--- src/rtl/alu_issue_ctrl.sv ---
// alu_issue_ctrl
//
// Execute-stage sequencer that sits in front of the 32-bit ALU. It accepts
// one op at a time from decode, drives registered operands and control into
// the ALU, waits an op-class-dependent settle time, and then captures the
// result and flags into a holding register for writeback.
//
// Ports
//   clk, reset_n                      clock, async active-low reset
//   in_valid / in_ready               decode handshake
//   in_a, in_b, in_op                 operands and op code from decode
//   alu_a, alu_b, alu_ctrl            registered operands/op code to the ALU
//   alu_out, alu_zero/ovf/carry       ALU result and flags
//   res_valid / res_ready             writeback handshake
//   res_data, res_zero/ovf/carry      captured result and flags
//   res_illegal                       captured op was not a defined code
//   busy                              state is not IDLE
//
// state | meaning
// ------+--------------------------------------------
// IDLE  | no op outstanding
// EXEC  | operands driven to ALU, settle counter running
// DONE  | result held for writeback

module alu_issue_ctrl #(
  parameter int WIDTH     = 32,
  parameter int LAT_ARITH = 2,
  parameter int LAT_LOGIC = 1,
  parameter int LAT_SHIFT = 3
) (
  input  logic             clk,
  input  logic             reset_n,
  input  logic             in_valid,
  output logic             in_ready,
  input  logic [WIDTH-1:0] in_a,
  input  logic [WIDTH-1:0] in_b,
  input  logic [3:0]       in_op,
  output logic [WIDTH-1:0] alu_a,
  output logic [WIDTH-1:0] alu_b,
  output logic [3:0]       alu_ctrl,
  input  logic [WIDTH-1:0] alu_out,
  input  logic             alu_zero,
  input  logic             alu_ovf,
  input  logic             alu_carry,
  output logic             res_valid,
  input  logic             res_ready,
  output logic [WIDTH-1:0] res_data,
  output logic             res_zero,
  output logic             res_ovf,
  output logic             res_carry,
  output logic             res_illegal,
  output logic             busy
);

  if (LAT_ARITH < 1 || LAT_ARITH > 16 ||
      LAT_LOGIC < 1 || LAT_LOGIC > 16 ||
      LAT_SHIFT < 1 || LAT_SHIFT > 16) begin : g_bad_latency
    $fatal(1, "alu_issue_ctrl: latency parameters must lie in 1..16");
  end

  // Counter is loaded with L-1 so that capture lands exactly L edges after
  // acceptance; L=16 therefore still fits in 4 bits.
  localparam logic [3:0] CNT_ARITH = 4'(LAT_ARITH - 1);
  localparam logic [3:0] CNT_LOGIC = 4'(LAT_LOGIC - 1);
  localparam logic [3:0] CNT_SHIFT = 4'(LAT_SHIFT - 1);

  typedef enum logic [1:0] {
    IDLE = 2'd0,
    EXEC = 2'd1,
    DONE = 2'd2
  } state_t;

  state_t           state_q, state_d;
  logic [3:0]       cnt_q, cnt_d;
  logic [WIDTH-1:0] alu_a_q, alu_a_d;
  logic [WIDTH-1:0] alu_b_q, alu_b_d;
  logic [3:0]       alu_ctrl_q, alu_ctrl_d;
  logic [WIDTH-1:0] res_data_q, res_data_d;
  logic             res_zero_q, res_zero_d;
  logic             res_ovf_q, res_ovf_d;
  logic             res_carry_q, res_carry_d;
  logic             res_illegal_q, res_illegal_d;
  logic             accept;

  function automatic logic op_legal(input logic [3:0] op);
    case (op)
      4'd0, 4'd1, 4'd2, 4'd3, 4'd5, 4'd6: op_legal = 1'b1;
      default:                            op_legal = 1'b0;
    endcase
  endfunction

  function automatic logic [3:0] op_cnt(input logic [3:0] op);
    case (op)
      4'd0, 4'd1, 4'd3: op_cnt = CNT_ARITH;
      4'd5, 4'd6:       op_cnt = CNT_SHIFT;
      default:          op_cnt = CNT_LOGIC;  // xor and every illegal code
    endcase
  endfunction

  // Combinational from res_ready so a held result and a new op can trade
  // places on the same edge.
  assign in_ready = reset_n && (state_q == IDLE || (state_q == DONE && res_ready));
  assign accept   = in_valid && in_ready;

  always_comb begin
    state_d       = state_q;
    cnt_d         = cnt_q;
    alu_a_d       = alu_a_q;
    alu_b_d       = alu_b_q;
    alu_ctrl_d    = alu_ctrl_q;
    res_data_d    = res_data_q;
    res_zero_d    = res_zero_q;
    res_ovf_d     = res_ovf_q;
    res_carry_d   = res_carry_q;
    res_illegal_d = res_illegal_q;

    case (state_q)
      IDLE: ;
      EXEC: begin
        if (cnt_q != 4'd0) begin
          cnt_d = cnt_q - 4'd1;
        end else begin
          state_d = DONE;
          if (op_legal(alu_ctrl_q)) begin
            res_data_d    = alu_out;
            res_zero_d    = alu_zero;
            res_ovf_d     = alu_ovf;
            res_carry_d   = alu_carry;
            res_illegal_d = 1'b0;
          end else begin
            res_data_d    = '0;
            res_zero_d    = 1'b0;
            res_ovf_d     = 1'b0;
            res_carry_d   = 1'b0;
            res_illegal_d = 1'b1;
          end
        end
      end
      DONE: begin
        if (res_ready) state_d = IDLE;
      end
      default: state_d = IDLE;
    endcase

    // Acceptance is only possible from IDLE or a consumed DONE, so it simply
    // overrides whatever the case above chose.
    if (accept) begin
      state_d    = EXEC;
      cnt_d      = op_cnt(in_op);
      alu_a_d    = in_a;
      alu_b_d    = in_b;
      alu_ctrl_d = in_op;
    end
  end

  always_ff @(posedge clk or negedge reset_n) begin
    if (!reset_n) begin
      state_q       <= IDLE;
      cnt_q         <= 4'd0;
      alu_a_q       <= '0;
      alu_b_q       <= '0;
      alu_ctrl_q    <= 4'd0;
      res_data_q    <= '0;
      res_zero_q    <= 1'b0;
      res_ovf_q     <= 1'b0;
      res_carry_q   <= 1'b0;
      res_illegal_q <= 1'b0;
    end else begin
      state_q       <= state_d;
      cnt_q         <= cnt_d;
      alu_a_q       <= alu_a_d;
      alu_b_q       <= alu_b_d;
      alu_ctrl_q    <= alu_ctrl_d;
      res_data_q    <= res_data_d;
      res_zero_q    <= res_zero_d;
      res_ovf_q     <= res_ovf_d;
      res_carry_q   <= res_carry_d;
      res_illegal_q <= res_illegal_d;
    end
  end

  assign alu_a       = alu_a_q;
  assign alu_b       = alu_b_q;
  assign alu_ctrl    = alu_ctrl_q;
  assign res_valid   = (state_q == DONE);
  assign res_data    = res_data_q;
  assign res_zero    = res_zero_q;
  assign res_ovf     = res_ovf_q;
  assign res_carry   = res_carry_q;
  assign res_illegal = res_illegal_q;
  assign busy        = (state_q != IDLE);

endmodule

--- config.mk ---
export PLATFORM = ihp-sg13g2
export DESIGN_NAME = alu_issue_ctrl
export DESIGN_NICKNAME = d
export VERILOG_FILES = /design/src/rtl/alu_issue_ctrl.sv
export SDC_FILE = /design/constraint.sdc
export NUM_CORES = 1
export LEC_CHECK = 0
export BUFFER_PORTS_ARGS = -buffer_cell sg13g2_buf_2
export CELL_PAD_IN_SITES_DETAIL_PLACEMENT = 1
export CELL_PAD_IN_SITES_GLOBAL_PLACEMENT = 1
export CORE_ASPECT_RATIO = 1.2
export CORE_UTILIZATION = 42
export DETAILED_ROUTE_END_ITERATION = 16
export GPL_TIMING_DRIVEN = 0
export PLACE_DENSITY_LB_ADDON = 0.1
export SLEW_MARGIN = 20
export SYNTH_ARGS = -nofsm -noshare
export SYNTH_HDL_FRONTEND = slang
export SYNTH_SLANG_ARGS = --single-unit
--- constraint.sdc ---
create_clock -name clk -period 1.3 [get_ports clk]
set_input_delay 0.195 -clock clk [delete_from_list [all_inputs] [get_ports clk]]
set_output_delay 0.195 -clock clk [all_outputs]
set_load 0.01 [all_outputs]
==> results of run 1 <==
==> worst reg2reg max path, stage by stage (launching register included) <==
cell and delay, ns:
dfrbpq_1 0.21, nand2b_1 0.10, nand4_1 0.07, buf_4 0.11, buf_16 0.08, buf_8 0.10, buf_16 0.09, buf_2 0.14
mux2_1 0.19
==> power groups by stage <==
stage / Sequential (mW) / Clock, mW / Combinational, mW
after floorplan: 7.28 / 0 / 1.85
after global placement: 7.06 / 0 / 3.72
after detailed placement: 7.08 / 0 / 3.95
final: 7.04 / 2.78 / 3.93
after global routing: 7.17 / 2.95 / 4.26
after CTS: 7.07 / 2.82 / 3.96
==> flip-flops by register name, summed over array words and instances (netlist names) <==
register	flops
res_illegal	1
res_ovf	1
alu_a	32
res_zero	1
alu_ctrl	4
state_q	2
cnt_q	4
alu_b	32
res_carry	1
res_data	32
==> layout by cell type, fill, tap and decap left out <==
| master | Yosys | final |
|---|---|---|
| a21o_1 | 1 | 1 |
| a21oi_1 | 4 | 4 |
| a21oi_2 | 1 | 1 |
| a22oi_1 | 1 | 1 |
| and3_1 | 1 | 1 |
| buf_1 | 0 | 19 |
| buf_16 | 7 | 23 |
| buf_2 | 0 | 227 |
| buf_4 | 10 | 13 |
| buf_8 | 3 | 5 |
| dfrbpq_1 | 110 | 110 |
| inv_1 | 3 | 5 |
| mux2_1 | 68 | 68 |
| nand2_1 | 45 | 45 |
| nand2_2 | 29 | 29 |
| nand2b_1 | 4 | 3 |
| nand2b_2 | 0 | 1 |
| nand3_1 | 1 | 1 |
| nand4_1 | 1 | 1 |
| nor2_1 | 1 | 1 |
| nor2b_1 | 2 | 2 |
| nor3_1 | 2 | 2 |
| nor4_1 | 1 | 1 |
| nor4_2 | 2 | 2 |
| o21ai_1 | 39 | 39 |
| or2_1 | 2 | 2 |
| xnor2_1 | 1 | 1 |
| xor2_1 | 1 | 1 |
==> cell type report <==
type | count | area (um^2) | area share (%)
clock inverter | 2 | 10.9 | 0.0948
inverter | 3 | 16.3 | 0.142
clock buffer | 17 | 749 | 6.52
multi-input combinational | 207 | 2520 | 22.0
timing repair buffer | 250 | 2260 | 19.7
buffer | 20 | 533 | 4.64
sequential | 110 | 5390 | 46.9
==> metal layers <==
| metal | wire [um] | track usage (%) | share of wire (%) |
|---|---|---|---|
| Metal2 | 10800 | 21.3 | 55 |
| Metal3 | 8630 | 12.9 | 44 |
| Metal4 | 194 | 0.228 | 0.99 |
| Metal5 | 0 | 0 | 0 |
==> metrics by stage <==
step | hold slack (ns) | utilization, %
floorplan | 0.274 | -
global placement | 0.271 | 53.2
detailed placement | 0.274 | 54.7
CTS | 0.0347 | 58.7
global route | 0.0395 | 58.8
finish | 0.0545 | 58.8
==> how the worst max path moves through the flow <==
stage	endpoint	slack, ns	depth (start not counted)
after floorplan	res_data[10]	0.41	5
after global placement	cnt_q[0]	-0.93	6
after detailed placement	alu_a[24]	-0.91	11
after CTS	alu_a[29]	0.001	8
after global routing	alu_b[1]	0.009	8
final	alu_a[29]	0.11	8
==> cells by family (layout without fill, tap and decap cells) <==
kind of cell,after synthesis,in the layout
compound gates,46,46
xor+xnor,2,2
simple gates,91,91
mux,68,68
flops,110,110
buf+inv,23,292
==> reports/metrics.yaml, run 1 <==
power_and_ir_drop:
  p_int_mw: 10.5
  pwr-share-seq_pct: 51.2
  power.density_nw_per_um2: 1200
  p_clk_share_pct: 20.2
  combPwrFrac_pct: 28.5
  power.leakage_nw: 547
  switching_share_pct: 23.5
  switching_power_mw: 3.24
  p_total_mw: 13.8
  irDropWorstVdd_mv: 15.4
synth:
  synth_top_area_share_pct: 63.7
  synth_compound_area_share_pct: 5.06
  syn-cell-area_um2: 8460
  avgSynthCellArea_um2: 24.9
  synthFlopType: "dfrbpq_1"
  yosysTopAreaCell: "dfrbpq_1"
  synth_comb_area_leader: "multiplexers"
  synthCells: 340
  yosys-top-cells-count: "110 x dfrbpq_1, 68 x mux2_1, 45 x nand2_1"
  synth_most_common_cell: "dfrbpq_1"
  synth_cell_types: 25
  yosysSeqAreaShare_pct: 63.7
  yosys.area_share.simple_pct: 9.78
  synth_xor_area_share_pct: 0.343
  ys_top_cells_by_area: "dfrbpq_1 64%, mux2_1 15%, o21ai_1 4.2%"
  yosysWarnings: 1
  ys_seq_elements: 110
  synthMuxAreaShare_pct: 14.6
  syn_nets: 447
floorplan:
  die_h_um: 190
  io_pins: 214
  die_x_um: 165
  coreArea_um2: 19500
  die_area_um2: 31300
  initial_core_util_pct: 43.3
  taps: 0
  rows: 40
global_routing:
  grt_max_degree: 17
  grt_pass1_vias: 3876
  grt_pass1_wl_mm: 28.9
  antenna_found_initial: 0
  overflow: 0
  track_usage_pct: 8.40
critical_path:
  cp-start-kind: "flop"
  cp.required_ns: 1.47
  cp_common_cell: "buf_16"
  reg2reg_depth: 8
  r2r_end: "alu_a[29]"
  crit_fanout: 8
  critPathCaptureType: "flop"
  arrival_ns: 1.37
  cpMaxStageDelayCell: "dfrbpq_1"
  startpoint: "state_q[1]"
  path_class: "reg2reg"
  slowest_delay_ns: 0.21
  crit_chain: "nand2b_1, nand4_1, buf_4, buf_16, buf_8, buf_16, buf_2, mux2_1"
  ff2ff_setup_slack_ns: 0.11
  worstPathBufferInverterCount: 5
  r2r_start: "state_q[1]"
  crit_family: "buffers and inverters"
sta:
  setup_slack_ns: 0.106
  setup_violations: 0
  slew_headroom_pct: 90.8
  drv_fanout: 1
  tightest_slew_ns: 0.232
  skew_ns: 0.00344
  finalSetupTns_ns: 0
  fin_crit_ns: 1.19
  fin_crit_sh_pct: 91.8
  fmax_mhz: 838
  drv_slew: 0
  grt_setup_unrepaired: "false"
  finalHoldViolCount: 0
cts:
  postCtsSetupBuffers: 0
  clk_pin_slew_ns: 0.03
  h-tree-depth: 4
  ctsResizeCount: 16
  numCtsBuffers: 17
  clk_latency_ns: 0.29
  cts_tree: "built"
  cts_hold_buf: 0
  cts_sinks: 110
  root_buffer: "buf_8"
  clk_path_buf_depth: 2
hold_path:
  hp-class: "in2reg"
  holdCritStartpoint: "res_ready"
  min_to: "state_q[1]"
  hold_depth: 2
drt:
  avgViaCountPerCell: 5.50
  finalWirelength_mm: 19.6
  ant_nets: 0
  route.detailed.drc: 0
  drt_iter0_drc: 163
  num_vias: 3352
  dr.pass1.iters: 6
  wl_per_cell_um: 32.2
cells_and_area:
  antenna_cells: 0
  finalNonFillerCells: 609
  final_layout_size_suffix_gt1_share_pct: 49.4
  syn2layout_area_growth_pct: 35.8
  nets: 716
  finalInstanceArea_um2: 11500
  n_fill_cell: 1186
status:
  violations: "max-fanout violations"
  status: "complete, but fails checks"
placement:
  pre_cts_slack_ns: -0.908
  dpl_cell_area_um2: 10700
  place_inst: 592
  io_buffers: 213
  gp_congestion: 0.565
  place_hpwl_mm: 16.1
run:
  maxCapViolCount: 0
Power figures use the tool's default switching activity.
==> inputs of run 2 (changes only) <==
- CORE_ASPECT_RATIO: 1.2 -> not set
==> run 2 against run 1 <==
  * The flow still finishes with violations (max-fanout violations)
  * Die area fell by 0.13%
  * Largest cell class unchanged
  * Clock power hardly changed
  * Highest routed layer unchanged
  * Global-route usage down 0.17 points
  * Register-to-register slack better by 0.02 ns
  * Cell count increased by 0.16%
  * Critical path type unchanged
  * Critical endpoint is now alu_a[30]
==> reports/metrics.yaml, run 2 (synthesis gave the netlist of run 1 again) <==
sta:
  slew_headroom_pct: 89.5  # was 90.8%
  grt_setup_unrepaired: "false"  # unchanged
  drv_fanout: 1  # unchanged
  fmax_mhz: 849  # was 838 MHz
  tightest_slew_ns: 0.263  # was 0.232 ns
  fin_crit_sh_pct: 90.7  # was 91.8%
  holdWs_ns: 0.0592  # was 0.0545 ns
  fin_crit_ns: 1.18  # was 1.19 ns
  skew_ns: 0.00605  # was 0.00344 ns
  finalHoldViolCount: 0  # unchanged
  drv_slew: 0  # unchanged
  setup_violations: 0  # unchanged
drt:
  finalWirelength_mm: 19.3  # was 19.6 mm
  num_vias: 3336  # was 3352
  avgViaCountPerCell: 5.47  # was 5.50
  ant_nets: 0  # unchanged
  metal4WireLength_um: 52  # was 194 um
  drt_iter0_drc: 116  # was 163
  dr.pass1.iters: 4  # was 6
  wl_per_cell_um: 31.7  # was 32.2 um
  route.detailed.drc: 0  # unchanged
  metal3_length_mm: 8.67  # was 8.63 mm
  wl_metal2_mm: 10.6  # was 10.8 mm
critical_path:
  critPathCaptureType: "flop"  # unchanged
  crit_fanout: 8  # unchanged
  r2r_end: "alu_a[30]"  # was alu_a[29]
  ff2ff_setup_slack_ns: 0.12  # was 0.11 ns
  cp.required_ns: 1.47  # about the same
  path_class: "reg2reg"  # unchanged
  arrival_ns: 1.35  # was 1.37 ns
  reg2reg_depth: 8  # unchanged
  r2r_start: "state_q[1]"  # unchanged
  cp-start-kind: "flop"  # unchanged
  startpoint: "state_q[1]"  # unchanged
cells_and_area:
  mostFrequentLayoutCells: "231 x buf_2, 110 x dfrbpq_1, 68 x mux2_1, 45 x nand2_1, 39 x o21ai_1"  # was 227 x buf_2, 110 x dfrbpq_1, 68 x mux2_1, 45 x nand2_1, 39 x o21ai_1
  final_common_cell: "buf_2"  # unchanged
  syn2layout_area_growth_pct: 35.8  # unchanged
  final_core_util_pct: 58.0  # was 58.8%
  final_layout_size_suffix_gt1_share_pct: 49.7  # was 49.4%
  nets: 717  # was 716
  multi_input_area_um2: 2520  # unchanged
  n_fill_cell: 1186  # unchanged
  antenna_cells: 0  # unchanged
  regArea_um2: 5390  # unchanged
placement:
  place_hpwl_mm: 15.9  # was 16.1 mm
  gp_congestion: 0.565  # unchanged
  io_buffers: 213  # unchanged
floorplan:
  taps: 0  # unchanged
  die_x_um: 177  # was 165 um
  io_pins: 214  # unchanged
  initial_core_util_pct: 42.7  # was 43.3%
  rows: 37  # was 40
  die_h_um: 177  # was 190 um
  die_area_um2: 31300  # about the same
  coreArea_um2: 19800  # was 19500 um^2
cts:
  clk_path_buf_depth: 2  # unchanged
  clk_latency_ns: 0.29  # about the same
  postCtsSetupBuffers: 0  # unchanged
  h-tree-depth: 4  # unchanged
  clk_pin_slew_ns: 0.03  # about the same
  cts_sinks: 110  # unchanged
  cts_tree: "built"  # unchanged
  root_buffer: "buf_8"  # unchanged
  numCtsBuffers: 17  # unchanged
global_routing:
  grt_pass1_wl_mm: 28.3  # was 28.9 mm
  overflow: 0  # unchanged
  antenna_found_initial: 0  # unchanged
  grt_pass1_vias: 3803  # was 3876
  track_usage_pct: 8.22  # was 8.40%
  grt_max_degree: 17  # unchanged
power_and_ir_drop:
  irDropWorstVdd_mv: 12.0  # was 15.4 mV
  power.leakage_nw: 568  # was 547 nW
  p_total_mw: 13.7  # was 13.8 mW
  power.density_nw_per_um2: 1190  # was 1200 nW/um^2
hold_path:
  holdCritStartpoint: "in_valid"  # was res_ready
  hold_depth: 2  # unchanged
  min_to: "cnt_q[2]"  # was state_q[1]
  hp-class: "in2reg"  # unchanged
status:
  violations: "max-fanout violations"  # unchanged
  status: "complete, but fails checks"  # unchanged
run:
  maxCapViolCount: 0  # unchanged
## run 2: area by class of cell
cell class | instances | share of cell area (%)
buffer | 20 | 4.64
clock buffer | 17 | 6.52
clock inverter | 2 | 0.0948
inverter | 3 | 0.142
multi-input combinational | 207 | 22.0
sequential | 110 | 46.9
timing repair buffer | 251 | 19.7
## run 2: metal layers
metal   global-route usage, %  share of wire (%)  vias up
Metal5                      0                  0        -
Metal4                      0               0.27        0
Metal2                   20.5                 55     1547
Metal1                      -                  -     1781
Metal3                   13.2                 45        8
## run 2: how the worst max path moves through the flow
stage / endpoint
global route: alu_a[30]
floorplan: res_data[10]
CTS: alu_a[30]
finish: alu_a[30]
global placement: cnt_q[0]
detailed placement: alu_a[26]
## run 2: critical path, stage by stage (launching register included)
cell and delay, ns:
dfrbpq_1 0.20, nand2b_1 0.08, nand4_1 0.06, buf_4 0.11
buf_16 0.07, buf_8 0.11, buf_16 0.09, buf_2 0.14
mux2_1 0.19
## run 2: power breakdown
part	switching [mW]	total [mW]	internal, mW
registers	0.474	7.03	6.55
logic	1.79	3.90	2.11
clock network	0.941	2.79	1.85
## run 2: what timing repair did
action,4_1_cts,5_1_grt
setup endpoints to repair,92,78
hold buffers,0,0
resized for setup,12,12
## run 2: metrics by stage
step | cell area (um^2) | std cells | TNS [ns] | setup WS, ns
floorplan | 8460 | 340 | 0 | 0.412
global route | 11500 | 610 | 0 | 0.0189
global placement | 10400 | 553 | -121.04 | -0.973
finish | 11500 | 610 | 0 | 0.122
detailed placement | 10700 | 592 | -47.74 | -0.834
CTS | 11500 | 610 | 0 | 0.00706
